[src/rtl/uart_pkg.sv]
// Shared constants, state encoding and parity helper
// for the UART command master and its receive front end.
package uart_pkg;

   localparam int PARITY_NONE = 0;
   localparam int PARITY_ODD  = 1;
   localparam int PARITY_EVEN = 2;

   localparam logic [1:0] ERR_NONE    = 2'd0;
   localparam logic [1:0] ERR_PARITY  = 2'd1;
   localparam logic [1:0] ERR_FRAME   = 2'd2;
   localparam logic [1:0] ERR_TIMEOUT = 2'd3;

   typedef enum logic [3:0] {
      IDLE,
      TX_START,
      TX_DATA,
      TX_PAR,
      TX_STOP,
      GAP,
      RX_WAIT,
      RX_FRAME,
      DONE
   } state_t;

   // Parity bit to send/expect for a byte under the given mode.
   function automatic logic par_bit(input logic [7:0] d, input int mode);
      return (mode == PARITY_EVEN) ? ^d : ~^d;
   endfunction

endpackage

[src/rtl/uart_rx_frame.sv]
// UART receive front end: synchronizer, start validation,
// mid-bit sampling and parity/framing checks.
module uart_rx_frame
   import uart_pkg::*;
#(
   parameter int CLK_DIV     = 434,
   parameter int PARITY_MODE = 1
) (
   input  logic       clk,
   input  logic       rst_n,
   input  logic       en,
   input  logic       rx,
   output logic       active,
   output logic [7:0] rx_byte,
   output logic       byte_vld,
   output logic [1:0] err
);

   localparam int CW = $clog2(CLK_DIV);
   localparam logic [CW-1:0] LAST = CW'(CLK_DIV - 1);
   localparam logic [CW-1:0] MID  = CW'(CLK_DIV / 2 - 1);
   localparam logic [3:0] STOP_IDX =
      (PARITY_MODE != 0) ? 4'd10 : 4'd9;

   logic          s1, s2, s3;
   logic          fall;
   logic [CW-1:0] cnt;
   logic [3:0]    idx;
   logic [7:0]    sh;
   logic          par;
   logic          is_start, is_data, is_par, is_stop;

   assign fall     = s3 & ~s2;
   assign is_start = (idx == 4'd0);
   assign is_data  = (idx >= 4'd1) && (idx <= 4'd8);
   assign is_par   = (PARITY_MODE != 0) && (idx == 4'd9);
   assign is_stop  = (idx == STOP_IDX);

   always_ff @(posedge clk or negedge rst_n) begin
      if (!rst_n) begin
         s1 <= 1'b1;
         s2 <= 1'b1;
         s3 <= 1'b1;
      end else begin
         s1 <= rx;
         s2 <= s1;
         s3 <= s2;
      end
   end

   always_ff @(posedge clk or negedge rst_n) begin
      if (!rst_n) begin
         active   <= 1'b0;
         cnt      <= '0;
         idx      <= '0;
         sh       <= '0;
         par      <= 1'b0;
         rx_byte  <= '0;
         byte_vld <= 1'b0;
         err      <= ERR_NONE;
      end else begin
         byte_vld <= 1'b0;
         err      <= ERR_NONE;
         if (!en) begin
            active <= 1'b0;
            cnt    <= '0;
            idx    <= '0;
         end else if (!active) begin
            if (fall) begin
               active <= 1'b1;
               cnt    <= '0;
               idx    <= '0;
            end
         end else begin
            cnt <= (cnt == LAST) ? '0 : cnt + 1'b1;
            if (cnt == MID) begin
               unique case (1'b1)
                  is_start: begin
                     // line back high at mid-start: glitch
                     if (s2) active <= 1'b0;
                     else    idx    <= idx + 1'b1;
                  end
                  is_data: begin
                     sh  <= {s2, sh[7:1]};
                     idx <= idx + 1'b1;
                  end
                  is_par: begin
                     par <= s2;
                     idx <= idx + 1'b1;
                  end
                  is_stop: begin
                     active <= 1'b0;
                     if (!s2)
                        err <= ERR_FRAME;
                     else if (PARITY_MODE != 0 &&
                              par != par_bit(sh, PARITY_MODE))
                        err <= ERR_PARITY;
                     else begin
                        rx_byte  <= sh;
                        byte_vld <= 1'b1;
                     end
                  end
                  default: active <= 1'b0;
               endcase
            end
         end
      end
   end

endmodule

[src/rtl/uart_cmd_master.sv]
// UART register command master: serialises address/data
// bytes on tx and collects read replies from rx.
module uart_cmd_master
   import uart_pkg::*;
#(
   parameter int CLK_DIV     = 434,
   parameter int ADDR_BYTES  = 1,
   parameter int DATA_BYTES  = 1,
   parameter int PARITY_MODE = 1,
   parameter int GAP_CYCLES  = 100,
   parameter int RX_TIMEOUT  = 100000
) (
   input  logic                          clk,
   input  logic                          rst_n,
   input  logic [8*(ADDR_BYTES+DATA_BYTES)-1:0] cmd_in,
   input  logic                          cmd_vld,
   output logic                          cmd_rdy,
   input  logic                          rx,
   output logic                          tx,
   output logic [8*DATA_BYTES-1:0]       rd_data,
   output logic                          rd_vld,
   output logic                          rd_err,
   output logic [1:0]                    err_code,
   output logic                          busy
);

   localparam int NB = ADDR_BYTES + DATA_BYTES;
   localparam int CW = 8 * NB;
   localparam int DW = 8 * DATA_BYTES;
   localparam int BW = $clog2(NB + 1);
   localparam int TW = $clog2(CLK_DIV);
   localparam int GW = (GAP_CYCLES > 1) ? $clog2(GAP_CYCLES) : 1;
   localparam int OW = (RX_TIMEOUT > 1) ? $clog2(RX_TIMEOUT) : 1;

   localparam logic [TW-1:0] BIT_LAST = TW'(CLK_DIV - 1);
   localparam logic [GW-1:0] GAP_LAST = GW'(GAP_CYCLES - 1);
   localparam logic [OW-1:0] TMO_LAST = OW'(RX_TIMEOUT - 1);
   localparam logic [BW-1:0] N_WR     = BW'(NB);
   localparam logic [BW-1:0] N_RD     = BW'(ADDR_BYTES);
   localparam logic [BW-1:0] RX_LAST  = BW'(DATA_BYTES - 1);

   state_t        state;
   logic [CW-1:0] cmd_sh;
   logic          rw;
   logic [7:0]    tx_sh;
   logic [TW-1:0] bcnt;
   logic [3:0]    bit_idx;
   logic [BW-1:0] byte_idx;
   logic [GW-1:0] gcnt;
   logic [OW-1:0] tmo;
   logic [DW-1:0] acc;
   logic [DW-1:0] acc_nx;
   logic [BW-1:0] n_tx;
   logic          bit_end;

   logic          rx_en;
   logic          rx_act;
   logic          rx_vld;
   logic [7:0]    rx_byte;
   logic [1:0]    rx_err;

   assign n_tx    = rw ? N_WR : N_RD;
   assign bit_end = (bcnt == BIT_LAST);
   assign acc_nx  = DW'(acc << 8) | DW'(rx_byte);
   assign cmd_rdy = (state == IDLE);
   assign busy    = (state != IDLE);
   assign rx_en   = (state == RX_WAIT) || (state == RX_FRAME);

   uart_rx_frame #(
      .CLK_DIV     (CLK_DIV),
      .PARITY_MODE (PARITY_MODE)
   ) u_rx (
      .clk      (clk),
      .rst_n    (rst_n),
      .en       (rx_en),
      .rx       (rx),
      .active   (rx_act),
      .rx_byte  (rx_byte),
      .byte_vld (rx_vld),
      .err      (rx_err)
   );

   always_ff @(posedge clk or negedge rst_n) begin
      if (!rst_n) begin
         state    <= IDLE;
         tx       <= 1'b1;
         cmd_sh   <= '0;
         rw       <= 1'b0;
         tx_sh    <= '0;
         bcnt     <= '0;
         bit_idx  <= '0;
         byte_idx <= '0;
         gcnt     <= '0;
         tmo      <= '0;
         acc      <= '0;
         rd_data  <= '0;
         rd_vld   <= 1'b0;
         rd_err   <= 1'b0;
         err_code <= ERR_NONE;
      end else begin
         rd_vld <= 1'b0;
         rd_err <= 1'b0;
         unique case (state)
            IDLE: begin
               if (cmd_vld) begin
                  cmd_sh   <= cmd_in;
                  rw       <= cmd_in[CW-1];
                  err_code <= ERR_NONE;
                  byte_idx <= '0;
                  bcnt     <= '0;
                  tx       <= 1'b0;
                  state    <= TX_START;
               end
            end
            TX_START: begin
               bcnt <= bit_end ? '0 : bcnt + 1'b1;
               if (bit_end) begin
                  tx_sh   <= cmd_sh[CW-1 -: 8];
                  tx      <= cmd_sh[CW-8];
                  bit_idx <= '0;
                  state   <= TX_DATA;
               end
            end
            TX_DATA: begin
               bcnt <= bit_end ? '0 : bcnt + 1'b1;
               if (bit_end) begin
                  if (bit_idx == 4'd7) begin
                     if (PARITY_MODE != 0) begin
                        tx    <= par_bit(cmd_sh[CW-1 -: 8], PARITY_MODE);
                        state <= TX_PAR;
                     end else begin
                        tx    <= 1'b1;
                        state <= TX_STOP;
                     end
                  end else begin
                     tx_sh   <= tx_sh >> 1;
                     tx      <= tx_sh[1];
                     bit_idx <= bit_idx + 1'b1;
                  end
               end
            end
            TX_PAR: begin
               bcnt <= bit_end ? '0 : bcnt + 1'b1;
               if (bit_end) begin
                  tx    <= 1'b1;
                  state <= TX_STOP;
               end
            end
            TX_STOP: begin
               bcnt <= bit_end ? '0 : bcnt + 1'b1;
               if (bit_end) begin
                  cmd_sh   <= cmd_sh << 8;
                  byte_idx <= byte_idx + 1'b1;
                  gcnt     <= '0;
                  if (rw && (byte_idx + 1'b1 == n_tx))
                     state <= IDLE;
                  else
                     state <= GAP;
               end
            end
            GAP: begin
               if (gcnt == GAP_LAST) begin
                  if (byte_idx == n_tx) begin
                     byte_idx <= '0;
                     tmo      <= '0;
                     state    <= RX_WAIT;
                  end else begin
                     bcnt  <= '0;
                     tx    <= 1'b0;
                     state <= TX_START;
                  end
               end else begin
                  gcnt <= gcnt + 1'b1;
               end
            end
            RX_WAIT: begin
               if (rx_act) begin
                  state <= RX_FRAME;
               end else if (tmo == TMO_LAST) begin
                  rd_err   <= 1'b1;
                  err_code <= ERR_TIMEOUT;
                  state    <= IDLE;
               end else begin
                  tmo <= tmo + 1'b1;
               end
            end
            RX_FRAME: begin
               if (rx_err != ERR_NONE) begin
                  rd_err   <= 1'b1;
                  err_code <= rx_err;
                  state    <= IDLE;
               end else if (rx_vld) begin
                  acc <= acc_nx;
                  tmo <= '0;
                  if (byte_idx == RX_LAST) begin
                     rd_data <= acc_nx;
                     rd_vld  <= 1'b1;
                     state   <= DONE;
                  end else begin
                     byte_idx <= byte_idx + 1'b1;
                     state    <= RX_WAIT;
                  end
               end else if (!rx_act) begin
                  // false start: keep the running timeout
                  state <= RX_WAIT;
               end
            end
            DONE:    state <= IDLE;
            default: state <= IDLE;
         endcase
      end
   end

endmodule

[config.mk]
export PLATFORM = ihp-sg13g2
export DESIGN_NAME = uart_cmd_master
export DESIGN_NICKNAME = d
export VERILOG_FILES = /design/src/rtl/uart_pkg.sv /design/src/rtl/uart_rx_frame.sv /design/src/rtl/uart_cmd_master.sv
export SDC_FILE = /design/constraint.sdc
export NUM_CORES = 1
export LEC_CHECK = 0
export BUFFER_PORTS_ARGS = -buffer_cell sg13g2_buf_1
export CORE_UTILIZATION = 50
export CTS_BUF_LIST = sg13g2_buf_4
export DETAILED_ROUTE_END_ITERATION = 6
export PLACE_DENSITY = 0.73
export SLEW_MARGIN = 5
export SYNTH_ARGS = -nofsm -noshare
export SYNTH_HDL_FRONTEND = slang
export SYNTH_SLANG_ARGS = --single-unit
[constraint.sdc]
create_clock -name clk -period 2.2 [get_ports clk]
set_clock_uncertainty 0.15 [all_clocks]
set_input_delay 0.44 -clock clk [delete_from_list [all_inputs] [get_ports clk]]
set_output_delay 0.44 -clock clk [all_outputs]
set_load 0.005 [all_outputs]
Yosys cells after proc, flatten, opt, wreduce, memory -nomap -nowiden
Index checks and enable logic that the tools add are counted.
W data, S select, Z words.
{ "op_classes": {"muxes": 99, "n_reduce_logical": 35, "addsub": 7, "eq_ne": 42, "bitwise_logic": 4, "n_lt_le_gt_ge": 2} }
{ "ops": {"columns": ["operator", "count"], "rows": [
  ["$mux W17", 6],
  ["$mux W4", 21],
  ["$mux W9", 8],
  ["$pmux W17 S3", 1],
  ["$mux W16", 2],
  ["$mux W2", 16],
  ["$pmux W16 S2", 1],
  ["$pmux W4 S8", 1],
  ["$ne A2 B2 Y1 const B", 15],
  ["$pmux W9 S3", 1],
  ["$mux W1", 26],
  ["$mux W8", 3],
  ["$reduce_and A4 Y1", 6],
  ["$eq A4 B3 Y1 const B", 5],
  ["$add A9 B1 Y9 const B", 2],
  ["$eq A9 B9 Y1 const B", 2],
  ["$add A17 B1 Y17 const B", 1],
  ["$eq A17 B17 Y1 const B", 1],
  ["$pmux W4 S2", 2],
  ["$pmux W8 S2", 1],
  ["$reduce_xnor A8 Y1", 2],
  ["$mux W7", 2],
  ["$pmux W7 S2", 1],
  ["$reduce_and A7 Y1", 2],
  ["39 further kinds", 61]
]} }
{ "totals": {"regBits": 118, "inputBits": 20, "output_inout_bits": 15, "word_cells": 214} }

Logic depth before layout (Yosys ltp)
Gate-level depths: netlist of run 1.
{ "logic_depth": {"depth_word": 8, "mapped_depth": 11, "ltp_nobuf": 7} }

Modules after synthesis
A second synthesis of run 1 with hierarchy kept.
{ "hier_totals": {"hier_cells": 650, "hier_area_um2": 11323.3} }
{ "by_module_without_submodules": {"columns": ["module", "area_per_inst_um2", "cells_each", "seq_area_each_um2", "instances"], "rows": [
  ["uart_cmd_master", 8057.4, 483, 3919.1, 1],
  ["uart_rx_frame", 3265.8, 167, 1812.6, 1]
]} }

Least setup slack after synthesis of run 1
OpenSTA, ideal clock, no wires.
{ "synth_path": {"path_kind": "flip-flop to flip-flop", "start": "register byte_idx[0]", "end": "register tmo[16]", "slack_ns": 0.770, "arrival_ns": 1.159, "setup_time_ns": 0.120, "synth_period_minus_slack_ns": 1.430, "path_stages_with_launch": 9, "required_time_ns": 1.930, "path_buffers": 2, "path_cell_list": "dfrbpq_1 -> buf_16 -> nand2b_2 -> o21ai_1 -> a21oi_2 -> or4_1 -> buf_4 -> or3_1 -> a21oi_2"} }
{ "synth_between": {"elab_chain_cells": 3} }
{ "synth_lines": {"columns": ["element", "line_no", "text"], "rows": [
  ["start, declared", "uart_cmd_master.sv:48", "logic [BW-1:0] byte_idx;"],
  ["start signal, assigned", "uart_cmd_master.sv:153", "byte_idx <= byte_idx + 1'b1;"],
  ["start signal, assigned", "uart_cmd_master.sv:200", "byte_idx <= byte_idx + 1'b1;"],
  ["$eq A2 B2 Y1", "uart_cmd_master.sv:163", "if (byte_idx == n_tx) begin"],
  ["$ne A2 B2 Y1 (no source line)", null, null],
  ["$reduce_and A7 Y1 (no source line)", null, null],
  ["end signal, assigned", "uart_cmd_master.sv:184", "tmo <= tmo + 1'b1;"],
  ["end, declared", "uart_cmd_master.sv:50", "logic [OW-1:0] tmo;"]
]} }
Every way passes these cells.
A chain may end at the register's enable or synchronous reset.

Worst setup path in the final report of run 1
{ "layout_path": {"start": "register state[2]", "end": "output port cmd_rdy"} }
{ "layout_between": {"elab_chain_cells": 1} }
{ "layout_lines": {"columns": ["element", "line_no", "text"], "rows": [
  ["start, declared", "uart_cmd_master.sv:42", "state_t state;"],
  ["start signal, assigned", "uart_cmd_master.sv:85", "state <= IDLE;"],
  ["start signal, assigned", "uart_cmd_master.sv:112", "state <= TX_START;"],
  ["start signal, assigned", "uart_cmd_master.sv:121", "state <= TX_DATA;"],
  ["$logic_not A4 Y1", "uart_cmd_master.sv:65", "assign cmd_rdy = (state == IDLE);"],
  ["end, declared", "uart_cmd_master.sv:17", "output logic cmd_rdy,"]
]} }
Every way passes these cells.

==> results of run 1 <==
## flip-flops by register name (all words and copies together) (netlist names), 7 cells and up
register	count
bcnt	9
cmd_sh	16
gcnt	7
rd_data	8
tmo	17
tx_sh	7
u_rx.cnt	9
u_rx.rx_byte	8
u_rx.sh	8
## through the flow
step	util	cell area, um^2	total power, mW	hold WS, ns	worst slack (ns)
after floorplan	-	11600	2.89	0.0336	0.770
after global routing	0.554	12400	4.45	0.0514	0.111
final	0.554	12400	4.32	0.0471	0.237
after detailed placement	0.519	11600	2.93	0.0368	0.432
after global placement	0.519	11600	2.93	0.0356	0.475
after CTS	0.553	12400	4.34	0.00865	0.223
## path summary, 6_finish.rpt
check	end	cells past startpoint
min in group asynchronous	err_code[1]	1
worst max-delay path	cmd_rdy	6
worst min register to register	u_rx.s2	0
max in group asynchronous	bcnt[0]	3
worst max register to register	rd_data[5]	6
worst min-delay path	u_rx.s2	0
## layer usage
| metal | share of wire | vias up |
|---|---|---|
| Metal4 | 0.037 | 0 |
| Metal5 | 0 | - |
| Metal3 | 0.40 | 135 |
| Metal1 | - | 2584 |
| Metal2 | 0.56 | 2255 |
## critical path: stages (launching register included)
cell      delay, ns
dfrbpq_1       0.23
buf_1          0.19
nor2_2         0.09
buf_1          0.19
nand2_1        0.12
inv_1          0.09
buf_1          0.10
## cell type report
class                      instances  area, um^2
multi-input combinational        469        5150
inverter                          26         145
timing repair buffer              84         621
clock buffer                      49         711
sequential                       117        5730
clock inverter                    11        59.9
fill                            1207       10000
## power groups by stage
stage	sequential, mW	clock [mW]	combinational, mW
finish	2.85	1.42	0.0549
global route	2.85	1.54	0.0616
CTS	2.85	1.43	0.0556
detailed placement	2.88	0	0.0554
global placement	2.88	0	0.0531
floorplan	2.88	0	0.00927
## kinds of logic (layout without fill, tap and decap cells)
family / Yosys count / in the layout / share of synthesized area
mux: 61 / 61 / 0.0954
flops: 117 / 117 / 0.493
buf+inv: 71 / 170 / 0.0629
simple gates: 252 / 252 / 0.204
compound gates: 129 / 129 / 0.111
xor+xnor: 27 / 27 / 0.0337
## cells in the final DEF, fill, tap and decap left out, types with 15 or more instances in the layout
cell type and count:
a21oi_1 32, and2_1 19, buf_1 82, buf_4 49
dfrbpq_1 117, inv_1 35, mux2_1 60, nand2_1 52
nand2b_1 19, nand3_1 27, nand4_1 15, nor2_1 41
o21ai_1 69, xnor2_1 22
## repair_timing
item | in CTS | in global routing
endpoints found under the setup margin | 0 | 0
hold buffers | 0 | 1
endpoints found under the hold margin | 0 | 1
==> results.yml, run 1 <==
sta:
  setup_tns_ns: 0
  drv_fanout: 1
  min_period_ns: 1.96
  hold_violations: 0
  worst_pin_slew_ns: 0.422
  drv_slew: 0
  max_freq_ghz: 0.509
  grt_setup_unrepaired: "false"
  setup_viol: 0
  slew_headroom: 0.832
  period_share: 0.892
cells_and_area:
  fin_cells: 756
  n_antenna_cell: 0
  area_growth_pct: 6.93
  finalNetCount: 767
  drive_above_1_share: 0.0939
clock_network:
  post-cts-setup-buffers: 0
  cts.sinks: 117
  clk_latency_ns: 0.37
  cts-resized-gates: 0
  cts_root_buffer: "buf_4"
  htreeDepth: 5
  cts_buffers: 49
  clock_path_buffers: 3
  tritoncts: "done"
  cts.clk_slew.worst_paths_ns: 0.04
global_route:
  grt_usage: 0.0740
  busiest_layer: "Metal2"
  grtUsagemetal2: 0.199
  first_global_vias: 5068
  use_metal4: 0.00151
  use_metal3: 0.106
  grt_antenna_before_repair: 0
  grt_overflow: 0
  grt_pass1_wl_um: 31800
  grt_max_degree: 17
routing:
  vias: 4974
  postRouteAntennaNets: 0
  avgViaCountPerCell: 6.58
  wl_per_cell_um: 25.3
  drt-total-wl_um: 19200
  drc: 0
  wl_metal2_um: 10700
  drt_iter0_markers: 353
  first_pass_iters: 4
  dr_wl_metal4_um: 708
  wl_metal3_um: 7740
setup_path:
  rr_startpoint: "state[0]"
  startpoint: "state[2]"
  worstSetupPathType: "flop to output pin"
  regToRegSetupSlack_ns: 0.38
  arrival_ns: 1.37
  critPathMaxFanout: 8
  cp.required_ns: 1.61
  startpoint_type: "flop"
  end_kind: "output pin"
placement:
  dp.cells: 695
  gp_congestion: 0.481
  io_buffers: 34
  dp_hpwl_um: 14300
power:
  ir_worst_vdd_v: 0.00325
  p_int_mw: 3.69
  clkPwrFrac: 0.328
  p_sw_mw: 0.631
  combPwrFrac: 0.013
  power.leakage_nw: 691
  p_per_area_mw_per_mm2: 348
  pwr-share-seq: 0.659
  swShare: 0.146
yosys:
  synth_cell_types: 39
  syn-cell-area_mm2: 0.0116
  ys_seq_area_frac: 0.493
  yosys-top-cells-area: "dfrbpq_1 (49%), mux2_1 (9.4%), o21ai_1 (5.4%)"
  synthMostInstantiatedCell: "dfrbpq_1"
  synth_top_area_frac: 0.493
  ys_seq_elements: 117
  postSynthCellCount: 657
  synth.cells.most_frequent: "dfrbpq_1 (117), o21ai_1 (69), mux2_1 (60), nand2_1 (52), nor2_1 (41)"
  yosys.area.top_type: "dfrbpq_1"
  syn_avg_cell_area_um2: 17.7
  syn_nets: 677
  yosysWarnings: 1
  ys.flop_type: "dfrbpq_1"
run_status:
  violations: "fanout limit"
  status: "finished with violations"
die:
  dieArea_mm2: 0.0351
  io_pins: 35
  die_h_um: 187
  rows: 39
  tap_cells: 0
  start_util: 0.518
  die_w_um: 187
  core_area_mm2: 0.0224
hold_path:
  hold_start: "u_rx.s1"
  hold_path.class: "flop to flop"
run:
  maxCapViolations: 0
(Power assumes the default switching activity.)
==> inputs of run 2 (changes only) <==
Settings changed: CTS_BUF_LIST sg13g2_buf_4 to unset.
==> run 2 against run 1 <==
  * The run still ends with fanout limit unresolved
  * Sequential share of layout area shrank 2.7 points
  * Global-route usage rose by 0.12 points
  * Sequential cell count unchanged
  * Die area stayed put
  * Combinational power decreased by 3%
  * Worst hold slack got worse by 0.0097 ns
  * Maximum frequency increased by 0.37%
  * Clock-buffer cell count unchanged
  * Largest cell class unchanged
==> results.yml, run 2 (synthesis results as in run 1) <==
run_status:
  status: "finished with violations"
  violations: "fanout limit"
die:
  dieArea_mm2: 0.0351
  start_util: 0.518
  die_w_um: 187
  io_pins: 35
  rows: 39
  die_h_um: 187
  tap_cells: 0
  core_area_mm2: 0.0224
sta:
  max_freq_ghz: 0.511
  min_period_ns: 1.96
  period_share: 0.889
  whs_ns: 0.0374
  hold_violations: 0
  worst_pin_slew_ns: 0.430
  slew_headroom: 0.829
  grt_setup_unrepaired: "false"
  drv_fanout: 1
  setup_viol: 0
  setup_tns_ns: 0
  drv_slew: 0
clock_network:
  cts-resized-gates: 0
  post-cts-setup-buffers: 0
  clk_latency_ns: 0.37
  htreeDepth: 5
  cts.clk_slew.worst_paths_ns: 0.02
  cts_root_buffer: "buf_8"
  cts_buffers: 49
  cts.sinks: 117
  clock_path_buffers: 3
  cts_hold_buf: 0
  tritoncts: "done"
power:
  p_per_area_mw_per_mm2: 448
  ir_worst_vdd_v: 0.0156
  combPwrFrac: 0.009
  pwr-share-seq: 0.483
  p_int_mw: 5.04
  clkPwrFrac: 0.508
  p_sw_mw: 0.880
  power.leakage_nw: 672
  swShare: 0.149
routing:
  avgViaCountPerCell: 6.57
  wl_metal2_um: 11000
  drc: 0
  drt-total-wl_um: 19300
  wl_metal3_um: 7690
  drt_iter0_markers: 304
  postRouteAntennaNets: 0
  wl_per_cell_um: 25.5
  vias: 4960
  first_pass_iters: 4
  dr_wl_metal4_um: 608
setup_path:
  arrival_ns: 1.37
  slowest_delay_ns: 0.22
  cp_cell_sequence: "buf_1 -> nor2_2 -> buf_1 -> nand2_1 -> inv_1 -> buf_1"
  cp.required_ns: 1.61
  cp_num_buf_inv: 4
  cpMostUsedCell: "buf_1"
  startpoint_type: "flop"
  worstSetupPathType: "flop to output pin"
  critPathMaxFanout: 8
  cp_slowest_cell: "dfrbpq_1"
  end_kind: "output pin"
  critical_path.top_delay_family: "buffers and inverters"
placement:
  post_dp_cell_area_mm2: 0.0116
  dp.cells: 695
  io_buffers: 34
  gp_congestion: 0.481
  dp_hpwl_um: 14300
cells_and_area:
  area_growth_pct: 13.6
  fin_cells: 755
  top_register: "tmo"
  n_antenna_cell: 0
  drive_above_1_share: 0.0940
  layout_commonest_cell: "dfrbpq_1"
  finalInstanceArea_mm2: 0.0132
  finalNetCount: 766
  largest_register_ffs: 17
  reg_top3: "tmo x17, cmd_sh x16"
  layout_common_cells: "dfrbpq_1 (117), buf_1 (82), o21ai_1 (69), mux2_1 (60), nand2_1 (52)"
global_route:
  grt_usage: 0.0751
  grt_overflow: 0
  first_global_vias: 5060
  grt_max_degree: 17
  grt_pass1_wl_um: 32000
  grt_antenna_before_repair: 0
hold_path:
  hold_path.class: "primary input to flop"
run:
  maxCapViolations: 0
## run 2: stage by stage
stage,power [mW],worst slack (ns),util
finish,5.92,0.244,0.588
global route,6.05,0.121,0.588
CTS,5.94,0.226,0.588
detailed placement,2.93,0.432,0.519
global placement,2.93,0.475,0.519
floorplan,2.89,0.770,-
## run 2: final cells by class
class | count | area [um^2]
clock buffers | 49 | 1500
clock inverters | 11 | 59.9
fillers | 1137 | 9230
inverters | 26 | 145
multi-input cells | 469 | 5150
flip-flops and latches | 117 | 5730
repair buffers | 83 | 604
## run 2: worst reg2reg max path: cells and delay by family (launching register included)
family	cells	stage delay, ns
flip-flops	1	0.25
multiplexers	1	0.20
AND/OR/NAND/NOR	3	0.69
buffers and inverters	2	0.36
## run 2: worst paths after layout
check	start	endpoint	slack, ns	cells past startpoint
worst max-delay path	state[2]	cmd_rdy	0.24	6
worst min-delay path	rx	u_rx.s1	0.04	2
worst max register to register	state[0]	rd_data[5]	0.41	6
worst min register to register	u_rx.s1	u_rx.s2	0.04	0
max in group asynchronous	rst_n	bcnt[0]	1.14	3
min in group asynchronous	rst_n	err_code[1]	0.21	1
## run 2: power by group through the flow
stage / clock network (mW) / registers (mW) / logic, mW
after CTS: 3.03 / 2.86 / 0.0553
after global routing: 3.14 / 2.86 / 0.0605
after detailed placement: 0 / 2.88 / 0.0554
after global placement: 0 / 2.88 / 0.0531
final: 3.01 / 2.86 / 0.0535
after floorplan: 0 / 2.88 / 0.00927
## run 2: layer usage
metal | global-route usage | vias up | part of all wire
Metal1 | - | 2576 | -
Metal2 | 0.202 | 2246 | 0.57
Metal3 | 0.108 | 136 | 0.40
Metal4 | 0.000754 | 2 | 0.032
Metal5 | 0 | - | 0.00042
